[config.mk]
export PLATFORM = asap7
export DESIGN_NAME = mod5_rr_scheduler
export DESIGN_NICKNAME = d
export VERILOG_FILES = /design/src/rtl/mod5_pkg.sv /design/src/rtl/mod5_serial_core.sv /design/src/rtl/mod5_rr_scheduler.sv
export SDC_FILE = /design/constraint.sdc
export NUM_CORES = 1
export LEC_CHECK = 0
export BUFFER_PORTS_ARGS = -buffer_cell BUFx2_ASAP7_75t_R
export CORE_MARGIN = 1
export CORE_UTILIZATION = 38
export CORNER = WC
export CTS_BUF_LIST = BUFx16f_ASAP7_75t_R
export DETAILED_ROUTE_END_ITERATION = 8
export PLACE_DENSITY = 0.58
export SYNTH_ARGS = -nofsm -noshare
export SYNTH_HDL_FRONTEND = slang
export SYNTH_SLANG_ARGS = --single-unit
[constraint.sdc]
# times in ps, capacitances in fF
create_clock -name clk -period 1173 [get_ports clk]
set_input_delay 58.65 -clock clk [delete_from_list [all_inputs] [get_ports clk]]
set_output_delay 58.65 -clock clk [all_outputs]
set_load 1 [all_outputs]
[src/rtl/mod5_pkg.sv]
// Shared types, constants and the one-bit modulo-5 step for the mod5 scheduler.
package mod5_pkg;

    localparam int MOD   = 5;
    localparam int REM_W = 3;

    typedef logic [1:0] state_t;

    localparam state_t IDLE  = 2'd0;
    localparam state_t SHIFT = 2'd1;
    localparam state_t RESP  = 2'd2;

    // Next remainder after appending one bit (MSB-first): (2*rem + din) mod 5.
    // rem is always 0..4, so 2*rem+din is 0..9 and a single conditional subtract
    // is enough.
    function automatic logic [REM_W-1:0] mod5_step(input logic [REM_W-1:0] rem,
                                                   input logic             din);
        logic [REM_W:0] dbl;
        logic [REM_W:0] red;
        dbl = {rem, din};
        red = (int'(dbl) >= MOD) ? (dbl - (REM_W+1)'(MOD)) : dbl;
        return red[REM_W-1:0];
    endfunction

endpackage

[src/rtl/mod5_serial_core.sv]
// Bit-serial modulo-5 engine: holds the operand, shifts it out MSB first and
// accumulates the remainder, flagging the final shift edge with done.
module mod5_serial_core
    import mod5_pkg::*;
#(
    parameter int WIDTH = 8
) (
    input  logic             clk,
    input  logic             rst_n,
    input  logic             load,
    input  logic [WIDTH-1:0] load_data,
    input  logic             shift_en,
    output logic [WIDTH-1:0] operand,
    output logic [REM_W-1:0] rem_next,
    output logic             done
);

    localparam int CNT_W = (WIDTH > 1) ? $clog2(WIDTH) : 1;

    logic [WIDTH-1:0] sreg;
    logic [REM_W-1:0] rem;
    logic [CNT_W-1:0] bitcnt;

    assign rem_next = mod5_step(rem, sreg[WIDTH-1]);
    assign done     = shift_en && (bitcnt == '0);

    always_ff @(posedge clk or negedge rst_n) begin
        if (!rst_n) begin
            sreg    <= '0;
            operand <= '0;
            rem     <= '0;
            bitcnt  <= '0;
        end else if (load) begin
            sreg    <= load_data;
            operand <= load_data;
            rem     <= '0;
            bitcnt  <= CNT_W'(WIDTH - 1);
        end else if (shift_en) begin
            rem  <= rem_next;
            sreg <= sreg << 1;
            if (bitcnt != '0) begin
                bitcnt <= bitcnt - 1'b1;
            end
        end
    end

endmodule

[src/rtl/mod5_rr_scheduler.sv]
// Round-robin scheduler sharing one serial mod-5 engine between NREQ requesters.
// Optional MOD5_STATS_EN adds saturating response/hit counters.
//
// state | meaning
// IDLE  | arbitrate; grant lowest-priority-adjusted valid requester
// SHIFT | engine consumes one operand bit per edge, WIDTH edges total
// RESP  | registered response presented until rsp_ready
module mod5_rr_scheduler
    import mod5_pkg::*;
#(
    parameter int NREQ  = 4,
    parameter int WIDTH = 8
) (
    input  logic                     clk,
    input  logic                     rst_n,
    input  logic [NREQ-1:0]          req_valid,
    input  logic [NREQ*WIDTH-1:0]    req_data,
    output logic [NREQ-1:0]          req_ready,
    output logic                     rsp_valid,
    input  logic                     rsp_ready,
    output logic [$clog2(NREQ)-1:0]  rsp_id,
    output logic [WIDTH-1:0]         rsp_data,
    output logic [REM_W-1:0]         rsp_rem,
    output logic                     rsp_multiple
`ifdef MOD5_STATS_EN
    ,
    output logic [15:0]              stat_total,
    output logic [15:0]              stat_hits
`endif
);

    localparam int ID_W = $clog2(NREQ);

    state_t           state;
    logic [ID_W-1:0]  rr_ptr;
    logic [ID_W-1:0]  id_q;
    logic [ID_W-1:0]  grant_idx;
    logic             grant_valid;
    logic [ID_W-1:0]  next_ptr;
    logic             accept;
    logic             shift_en;
    logic [WIDTH-1:0] core_operand;
    logic [REM_W-1:0] core_rem_next;
    logic             core_done;

    always_comb begin
        int idx;
        grant_valid = 1'b0;
        grant_idx   = '0;
        for (int k = 0; k < NREQ; k++) begin
            idx = int'(rr_ptr) + k;
            if (idx >= NREQ) begin
                idx = idx - NREQ;
            end
            if (!grant_valid && req_valid[idx]) begin
                grant_valid = 1'b1;
                grant_idx   = ID_W'(idx);
            end
        end
    end

    // Explicit wrap so non-power-of-two NREQ never yields an out-of-range pointer.
    assign next_ptr = (grant_idx == ID_W'(NREQ - 1)) ? '0 : grant_idx + 1'b1;
    assign accept   = rst_n && (state == IDLE) && grant_valid;
    assign shift_en = (state == SHIFT);

    always_comb begin
        req_ready = '0;
        if (accept) begin
            req_ready[grant_idx] = 1'b1;
        end
    end

    mod5_serial_core #(
        .WIDTH (WIDTH)
    ) u_core (
        .clk       (clk),
        .rst_n     (rst_n),
        .load      (accept),
        .load_data (req_data[grant_idx*WIDTH +: WIDTH]),
        .shift_en  (shift_en),
        .operand   (core_operand),
        .rem_next  (core_rem_next),
        .done      (core_done)
    );

    always_ff @(posedge clk or negedge rst_n) begin
        if (!rst_n) begin
            state        <= IDLE;
            rr_ptr       <= '0;
            id_q         <= '0;
            rsp_valid    <= 1'b0;
            rsp_id       <= '0;
            rsp_data     <= '0;
            rsp_rem      <= '0;
            rsp_multiple <= 1'b0;
        end else begin
            case (state)
                IDLE: begin
                    if (grant_valid) begin
                        id_q   <= grant_idx;
                        rr_ptr <= next_ptr;
                        state  <= SHIFT;
                    end
                end
                SHIFT: begin
                    if (core_done) begin
                        rsp_valid    <= 1'b1;
                        rsp_id       <= id_q;
                        rsp_data     <= core_operand;
                        rsp_rem      <= core_rem_next;
                        rsp_multiple <= (core_rem_next == '0);
                        state        <= RESP;
                    end
                end
                RESP: begin
                    if (rsp_ready) begin
                        rsp_valid <= 1'b0;
                        state     <= IDLE;
                    end
                end
                default: begin
                    state <= IDLE;
                end
            endcase
        end
    end

`ifdef MOD5_STATS_EN
    logic rsp_fire;
    assign rsp_fire = rsp_valid && rsp_ready;

    always_ff @(posedge clk or negedge rst_n) begin
        if (!rst_n) begin
            stat_total <= '0;
            stat_hits  <= '0;
        end else if (rsp_fire) begin
            if (stat_total != 16'hFFFF) begin
                stat_total <= stat_total + 16'd1;
            end
            if (rsp_multiple && (stat_hits != 16'hFFFF)) begin
                stat_hits <= stat_hits + 16'd1;
            end
        end
    end
`endif

endmodule

==> impl_metrics.toml, run 1 <==
[critical_path]
endpoint_kind = "primary output"
rr_startpoint = "state[0]"
path_buf_inv = 3
r2r_cells = 6
path_max_fanout = 17
max_stage_delay_ps = 126
critical_path_depth = 6
reg2reg_to = "rsp_rem[2]"
cp-endpoint = "req_ready[0]"
cp_top_family = "compound AO/OA/AOI/OAI gates"
worstSetupStartpoint = "rr_ptr[1]"
cp-start-kind = "flip-flop"
cp_cell_sequence = "INVx3 > AOI221x1 > OA21x2 > OR3x1 > INVx1 > BUFx2"
critPathKind = "flip-flop to primary output"
critical_path_required_ps = 1114
slowest_stage = "DFFASRHQNx1"
crit_arrival_ps = 499
r2r_slack_ps = 692

[placement]
dp_cells = 435
place.gp.congestion = 0.5387
dp_hpwl_um = 587
post_dp_cell_area_um2 = 45.40
numPortBuffers = 57
pre_cts_ws_ps = 677.3

[die]
io_pins = 58
die_h_um = 12.07
placementRows = 37
core_region_area_um2 = 100.3
die_w_um = 12.07
initial_core_util = 0.3840
die_area_um2 = 145.7

[global_route]
m3_usage = 0.1235
gr-usage-all-layers = 0.06587
use_m2 = 0.1558
grt_overflow_total = 0
grt_pass1_wl_um = 1266
grt_pass1_vias = 2722
m4_usage = 0.02173
grt_max_degree = 30
grt.busiest_layer = "M2"

[hold_path]
hold_path_class = "input pin to async pin"

[clock_network]
clkTransAtPathRegs_ps = 16
cts_made_buffers = 5
clock-root-buffer = "BUFx16f"
clk_latency_ps = 56
cts_tree = "done"
post_cts.repair.setup_buffers = 0
post_cts_resized = 0
cts_sinks = 43
clockBufferDepth = 2
htreeDepth = 2
ctsHoldBuffers = 0

[layout]
area_growth_pct = 22.59
nets = 407
layoutNonFillerInstCount = 443
fillers = 568
drive_gt1_frac = 0.4390
final_core_util = 0.4708
antenna_cells = 0
fin_area_um2 = 47.24

[power]
leakagePower_nw = 449.6
p_int_w = 0.0001405
switchingPower_w = 0.00007594
power.share.clock = 0.173
power_frac_seq = 0.344
comb_power_share = 0.483
sw_frac_of_total = 0.3501
p_per_area_nw_per_um2 = 4592
irDropWorstVdd_mv = 1.703

[routing]
drc = 0
wl_m4_um = 71
drtPass1Iterations = 4
vias = 2943
wl_m3_um = 353
drt_iter0_markers = 92
drt-m2-wl_um = 316
routed_via_density = 6.643
ant_nets = 0
post_drt_wl_per_cell_um = 1.738
routed_wl_um = 770

[yosys]
synth_cell_type_count = 33
synthFlopType = "DFFASRHQNx1"
synth_top_area_frac = 0.4230
ys_top_cells_by_area = "DFFASRHQNx1 (42%), OA211x2 (18%), NAND2x1 (5.9%)"
synth_area_leader_cell = "DFFASRHQNx1"
avgSynthCellArea_um2 = 0.1391
syn_area_um2 = 38.54
synth_common_cells = "OA211x2 (58), DFFASRHQNx1 (43), INVx1 (30), NAND2x1 (26), OR3x1 (19)"
async_flop_share = 1.000
yosysWarnings = 1
seq_area_frac_synth = 0.4230
ys_ff_latch = 43
syn_inst = 277
yosysMostFrequentCell = "OA211x2"

[run]
drv_cap = 0

[sta]
finalClockSkew_ps = 3.328
tightest_slew_ps = 244.6
setup_tns_ps = 0
fin_ws_ps = 615.5
timing.slew.headroom = 0.2357
rsz0062_at_grt = "no"
finalSetupViolCount = 0
fmax_mhz = 1794
hold_viol_final = 0
final.period_utilization = 0.4753
finalMaxSlewViolations = 0
period_minus_slack_ps = 557.5

[outcome]
status = "complete, no violations"
## metal layers
metal / up-vias / share of wire
M1: 1126 / -
M2: 1622 / 0.41
M3: 161 / 0.46
M4: 34 / 0.092
M5: 0 / 0.036
M6: 0 / 0
M7: - / 0
## metrics by stage
step / total power (W) / hold WS [ps]
final: 0.0002169 / 17.10
after global routing: 0.0002265 / 19.60
after CTS: 0.0002183 / 18.60
after detailed placement: 0.0001803 / 81.93
after global placement: 0.0001793 / 81.58
after floorplan: 0.0001658 / 30.40
## registers in the layout, indices dropped and copies added (netlist names)
name	count
rsp_data	8
u_core.operand	8
u_core.sreg	8
rsp_rem	3
u_core.bitcnt	3
u_core.rem	3
id_q	2
rr_ptr	2
rsp_id	2
state	2
rsp_multiple	1
rsp_valid	1
## logic make-up (layout without fill, tap and decap cells)
group / count (synthesis) / count (layout) / synth area share
compound gates: 99 / 99 / 0.2981
simple gates: 81 / 81 / 0.1914
buf+inv: 51 / 101 / 0.07794
flops: 43 / 43 / 0.4230
xor+xnor: 2 / 2 / 0.008324
other cells: 1 / 43 / 0.001135
## placed cells by master, fill, tap and decap left out
| cell type | netlist | layout |
|---|---|---|
| BUFx2 | 13 | 60 |
| OAI21x1 | 5 | 5 |
| INVx3 | 1 | 2 |
| NAND3x1 | 1 | 1 |
| AO221x1 | 1 | 1 |
| NOR2x1 | 13 | 13 |
| AND2x4 | 1 | 1 |
| NAND2x1 | 26 | 26 |
| DFFASRHQNx1 | 43 | 43 |
| INVx5 | 0 | 1 |
| XNOR2x2 | 1 | 1 |
| AO22x2 | 1 | 1 |
| AND2x2 | 4 | 4 |
| AO22x1 | 1 | 1 |
| OA211x2 | 58 | 58 |
| INVx2 | 2 | 3 |
| OR3x1 | 19 | 19 |
| BUFx16f | 0 | 5 |
| OR4x1 | 1 | 1 |
| AOI221x1 | 3 | 3 |
| AOI21x1 | 3 | 3 |
| TIEHIx1 | 1 | 43 |
| AO221x2 | 2 | 2 |
| XOR2x2 | 1 | 1 |
| AO21x1 | 9 | 9 |
| AO32x1 | 1 | 1 |
| INVx1 | 30 | 30 |
| AND3x1 | 6 | 6 |
| OA21x2 | 15 | 15 |
| NAND2x2 | 1 | 1 |
| OR2x2 | 3 | 3 |
| OR3x2 | 4 | 4 |
| AND4x1 | 2 | 2 |
## final cells by class
cell class | instances | area (um^2) | area share
multi-input combinational | 182 | 19.19 | 0.4062
sequential | 43 | 16.30 | 0.3451
tap | 74 | 2.158 | 0.04568
tie | 43 | 1.881 | 0.03981
clock buffer | 5 | 1.604 | 0.03395
clock inverter | 3 | 0.2333 | 0.004938
inverter | 33 | 1.502 | 0.03179
timing repair buffer | 60 | 4.374 | 0.09259
## power groups by stage
stage	registers (W)	clock network, W	logic [W]
floorplan	0.0000719	0	0.0000938
global placement	0.0000749	0	0.000104
detailed placement	0.0000750	0	0.000105
CTS	0.0000747	0.0000381	0.000106
global route	0.0000758	0.0000394	0.000111
finish	0.0000746	0.0000376	0.000105
## worst reg2reg max path: stages, from the launching register on
cell and delay [ps]:
DFFASRHQNx1 104, INVx1 46, NAND2x1 72, NOR2x1 32, BUFx2 79, OA211x2 94
AOI21x1 20
## how the worst min path moves through the flow
| stage | end | startpoint | cells after the start |
|---|---|---|---|
| CTS | rsp_multiple | rst_n | 1 |
| global placement | rsp_multiple | rst_n | 1 |
| floorplan | id_q[0] | rst_n | 0 |
| detailed placement | rsp_multiple | rst_n | 1 |
| finish | rsp_multiple | rst_n | 1 |
| global route | rsp_multiple | rst_n | 1 |
No activity file was read; power rests on OpenSTA's default activity.
==> run 2: changes to the inputs <==
clock period = 532 ps   (was 1173 ps; I/O delays follow)
==> run 2 against run 1 <==
  * The run now ends with hold timing unresolved
  * Non-clock buffer count rose by 4
  * Setup slack worse by 560 ps
  * First-iteration DRC count shrank 3.3%
  * Clock-buffer cell count unchanged
  * Critical path type unchanged
  * Critical endpoint unchanged
==> impl_metrics.toml, run 2 (synthesis gave the netlist of run 1 again) <==
[outcome]
status = "finished with violations"
violations = "hold timing"

[clock_network]
post_cts_resized = 0
cts_tree = "done"
cts_made_buffers = 5
cts_sinks = 43
htreeDepth = 2
clk_latency_ps = 56
clockBufferDepth = 2
clock-root-buffer = "BUFx16f"
clkTransAtPathRegs_ps = 16

[die]
placementRows = 37
die_h_um = 12.07
io_pins = 58
die_area_um2 = 145.7
initial_core_util = 0.3840
die_w_um = 12.07
core_region_area_um2 = 100.3

[sta]
holdWs_ps = -0.1193
finalSetupViolCount = 0
rsz0062_at_grt = "no"
finalMaxSlewViolations = 0
finalClockSkew_ps = 3.380
timing.slew.headroom = 0.3193
setup_tns_ps = 0
tightest_slew_ps = 217.8
period_minus_slack_ps = 475.7
final.period_utilization = 0.8942
fmax_mhz = 2102
hold_viol_final = 1

[critical_path]
max_stage_delay_ps = 125
cp_top_family = "flip-flops"
critical_path_required_ps = 505
critPathKind = "flip-flop to primary output"
r2r_slack_ps = 79
slowest_stage = "DFFASRHQNx1"
rr_startpoint = "rr_ptr[1]"
path_buf_inv = 3
path_max_fanout = 12
reg2reg_to = "u_core.sreg[0]"
critical_path_depth = 6
cp_cell_sequence = "INVx3 > AO21x1 > AOI221x1 > OR3x1 > INVx1 > BUFx2"
r2r_cells = 5
endpoint_kind = "primary output"
cp-start-kind = "flip-flop"
crit_arrival_ps = 449

[global_route]
grt_overflow_total = 0
grt_max_degree = 34
grt_pass1_vias = 2639
gr-usage-all-layers = 0.06601
grt_pass1_wl_um = 1254

[layout]
layout.cells.most_common = "BUFx2"
layout_common_cells = "BUFx2 (63), OA211x2 (58), DFFASRHQNx1 (43), TIEHIx1 (43), INVx1 (31)"
nets = 411
drive_gt1_frac = 0.4424
area_growth_pct = 23.34
reg_top3 = "rsp_data: 8 flops, u_core.operand: 8 flops, u_core.sreg: 8 flops"
fillers = 582
antenna_cells = 0

[routing]
drc = 0
wl_m3_um = 360
drt_iter0_markers = 89
post_drt_wl_per_cell_um = 1.749
drtPass1Iterations = 4
vias = 2878
wl_m4_um = 53
routed_via_density = 6.438
drt-m2-wl_um = 339
top_layer = "M5"
routed_wl_um = 782
ant_nets = 0

[power]
p_per_area_nw_per_um2 = 10060
leakagePower_nw = 455.7
irDropWorstVdd_mv = 3.993

[hold_path]
hold_path_class = "input pin to async pin"

[placement]
place.gp.congestion = 0.5286
numPortBuffers = 57
dp_hpwl_um = 586.1

[run]
drv_cap = 0
==> run 2: cell count changes in the layout (fill, tap and decap cells not counted) <==
cell    change
INVx1       +1
BUFx6f      +1
INVx2       +1
INVx5       -1
BUFx2       +3
INVx3       -1
==> run 2: worst max-delay path by stage <==
stage               from             end  slack [ps]
6_report       rr_ptr[1]    req_ready[0]          56
5_1_grt        rr_ptr[1]    req_ready[0]          38
4_1_cts        rr_ptr[1]    req_ready[0]           7
3_5_place_dp   rr_ptr[1]  u_core.sreg[0]          63
3_3_place_gp   rr_ptr[1]  u_core.sreg[0]          69
2_1_floorplan  rr_ptr[1]  u_core.sreg[0]         112
==> run 2: routing by layer <==
layer,vias to the layer above,track usage
M6,0,0
M3,131,0.1220
M2,1578,0.1602
M5,0,0.02164
M7,-,0
M4,35,0.02173
M1,1134,-
==> run 2: final cells by class <==
class / instances / area [um^2] / area share
timing repair buffer: 64 / 4.739 / 0.09969
tie: 43 / 1.881 / 0.03957
sequential: 43 / 16.30 / 0.3429
clock buffer: 5 / 1.604 / 0.03374
tap: 74 / 2.158 / 0.04540
multi-input combinational: 182 / 19.19 / 0.4037
clock inverter: 3 / 0.1604 / 0.003374
inverter: 33 / 1.502 / 0.03160
==> run 2: through the flow <==
step	total power (W)	instance area, um^2	std cells	setup WS [ps]	util
2_1_floorplan	0.0003650	40.37	319	112.2	-
3_3_place_gp	0.0003982	45.62	437	69.31	0.4547
3_5_place_dp	0.0003992	45.62	437	62.54	0.4547
4_1_cts	0.0004806	47.46	446	7.159	0.4730
5_1_grt	0.0004987	47.53	447	37.86	0.4737
6_report	0.0004784	47.53	447	56.29	0.4737
==> run 2: worst reg2reg max path, delay by kind of cell, from the launching register on <==
kind,cells,stage delay (ps)
AO/OA/AOI/OAI,3,228
buffers and inverters,1,36
flip-flops,1,125
AND/OR/NAND/NOR,1,54
==> run 2: report_power, final <==
part	internal [W]	switching [W]	total (W)
logic	0.000127	0.000107	0.000234
clock network	0.0000516	0.0000288	0.0000805
registers	0.000133	0.0000309	0.000164
==> run 2: timing repair <==
action | CTS | global route
hold buffers | 1 | 0
endpoints found under the setup margin | 0 | 4
setup buffers | 0 | 1
hold endpoints to repair | 10 | 0
==> run 3: changes to the inputs <==
--- a/config.mk
+++ b/config.mk
@@ -13,4 +13,5 @@
 export DETAILED_ROUTE_END_ITERATION = 8
 export PLACE_DENSITY = 0.58
+export REMOVE_ABC_BUFFERS = 1
 export SYNTH_ARGS = -nofsm -noshare
 export SYNTH_HDL_FRONTEND = slang
==> constraint.sdc (replaced) <==
# times in ps, capacitances in fF
create_clock -name clk -period 532 [get_ports clk]
set_input_delay 26.6 -clock clk [delete_from_list [all_inputs] [get_ports clk]]
set_output_delay 26.6 -clock clk [all_outputs]
set_load 5 [all_outputs]
==> run 3 against run 2 <==
  * Via count rose by 5.3%
  * Highest routed layer unchanged
  * Sequential share of layout area fell by 0.10 points
  * Critical path type unchanged
  * Global-route usage rose by 0.55 points
  * Core utilization rose by 0.15 points
  * Wire length rose by 8.8%
  * Maximum frequency fell by 4.6%
  * The flow now finishes without violations
==> impl_metrics.toml, run 3 (synthesis gave the netlist of run 1 again) <==
[global_route]
grt_pass1_vias = 2877
gr-usage-all-layers = 0.07154
grt_pass1_wl_um = 1348
grt_overflow_total = 0
grt_max_degree = 21

[critical_path]
slowest_stage = "DFFASRHQNx1"
crit_arrival_ps = 472
endpoint_kind = "primary output"
critical_path_required_ps = 505
cp-start-kind = "flip-flop"
max_stage_delay_ps = 125
path_max_fanout = 12
critPathKind = "flip-flop to primary output"
cp_cell_sequence = "INVx3 > AO21x1 > AOI221x1 > OR3x1 > INVx1 > BUFx2"

[die]
placementRows = 37
die_w_um = 12.07
io_pins = 58
initial_core_util = 0.3840
die_h_um = 12.07
die_area_um2 = 145.7
core_region_area_um2 = 100.3

[routing]
post_drt_wl_per_cell_um = 1.895
vias = 3030
ant_nets = 0
drc = 0
routed_via_density = 6.748
wl_m3_um = 409
drt_iter0_markers = 99
drt-m2-wl_um = 323
wl_m4_um = 75
drtPass1Iterations = 4
routed_wl_um = 851

[layout]
antenna_cells = 0
layout.cells.most_common = "BUFx2"
fillers = 550
layout_common_cells = "BUFx2 (66), OA211x2 (58), DFFASRHQNx1 (43), TIEHIx1 (43), INVx1 (30)"
nets = 414
area_growth_pct = 23.72
drive_gt1_frac = 0.4480
reg_top3 = "rsp_data: 8 flops, u_core.operand: 8 flops, u_core.sreg: 8 flops"

[clock_network]
post_cts_resized = 0
clock-root-buffer = "BUFx16f"
htreeDepth = 2
clk_latency_ps = 56
clkTransAtPathRegs_ps = 15
cts_made_buffers = 5
clockBufferDepth = 2
cts_tree = "done"
post_cts.repair.setup_buffers = 0
cts_sinks = 43
ctsHoldBuffers = 1

[sta]
final.period_utilization = 0.9378
rsz0062_at_grt = "no"
period_minus_slack_ps = 498.9
hold_viol_final = 0
finalSetupViolCount = 0
tightest_slew_ps = 189.8
setup_tns_ps = 0
finalClockSkew_ps = 2.973
timing.slew.headroom = 0.4069
finalMaxSlewViolations = 0
fmax_mhz = 2004
holdWs_ps = 6.473

[power]
irDropWorstVdd_mv = 3.221
p_per_area_nw_per_um2 = 10560
leakagePower_nw = 458.8

[placement]
dp_hpwl_um = 616.5
place.gp.congestion = 0.5261
numPortBuffers = 57

[run]
drv_cap = 0

[hold_path]
hold_path_class = "input pin to flip-flop"

[outcome]
status = "complete, no violations"
-- run 3: metal layers --
| metal | GRT usage | share of wire | up-vias |
|---|---|---|---|
| M1 | - | - | 1139 |
| M2 | 0.1583 | 0.38 | 1665 |
| M3 | 0.1393 | 0.48 | 183 |
| M4 | 0.02336 | 0.088 | 43 |
| M5 | 0.03092 | 0.049 | 0 |
| M6 | 0 | 0 | 0 |
| M7 | 0 | 0 | - |
-- run 3: path summary, 6_finish.rpt --
path	start	to	slack (ps)	depth (start not counted)
min in group asynchronous	rst_n	u_core.bitcnt[0]	11	2
setup reg to reg	rr_ptr[1]	u_core.sreg[0]	69	5
setup / recovery	rr_ptr[1]	req_ready[0]	33	6
max in group asynchronous	rst_n	u_core.sreg[3]	386	3
hold / removal	rsp_ready	state[1]	6	3
hold reg to reg	rsp_rem[0]	rsp_rem[0]	82	1
-- run 3: worst max-delay path, delay by kind of cell, from the launching register on --
family                 cells  cell delay, ps
flip-flops                 1             125
AO/OA/AOI/OAI              2             130
AND/OR/NAND/NOR            1              70
buffers and inverters      3              90
-- run 3: metrics by stage --
stage          power (W)  instance area [um^2]  utilization  instances  worst slack (ps)
3_5_place_dp   0.0004256                 45.88       0.4573        441             72.75
2_1_floorplan  0.0003751                 38.87            -        301             33.46
3_3_place_gp   0.0004238                 45.88       0.4573        441             79.96
6_report       0.0005033                 47.68       0.4752        449             33.11
5_1_grt        0.0005241                 47.68       0.4752        449             14.76
4_1_cts        0.0005069                 47.68       0.4752        449             32.64
-- run 3: layout make-up --
type	instances	area [um^2]	share of cell area
multi-input cells	182	19.19	0.4024
flip-flops and latches	43	16.30	0.3419
repair buffers	67	4.928	0.1034
well taps	74	2.158	0.04526
tie cells	43	1.881	0.03945
clock buffers	5	1.604	0.03364
inverters	33	1.502	0.03150
clock inverters	2	0.1166	0.002446
-- run 3: power breakdown --
part / internal [W] / switching (W) / leakage, nW
Combinational: 0.000128 / 0.000132 / 318
Clock: 0.0000514 / 0.0000283 / 36.8
Sequential: 0.000133 / 0.0000311 / 104
Total: 0.000312 / 0.000191 / 459
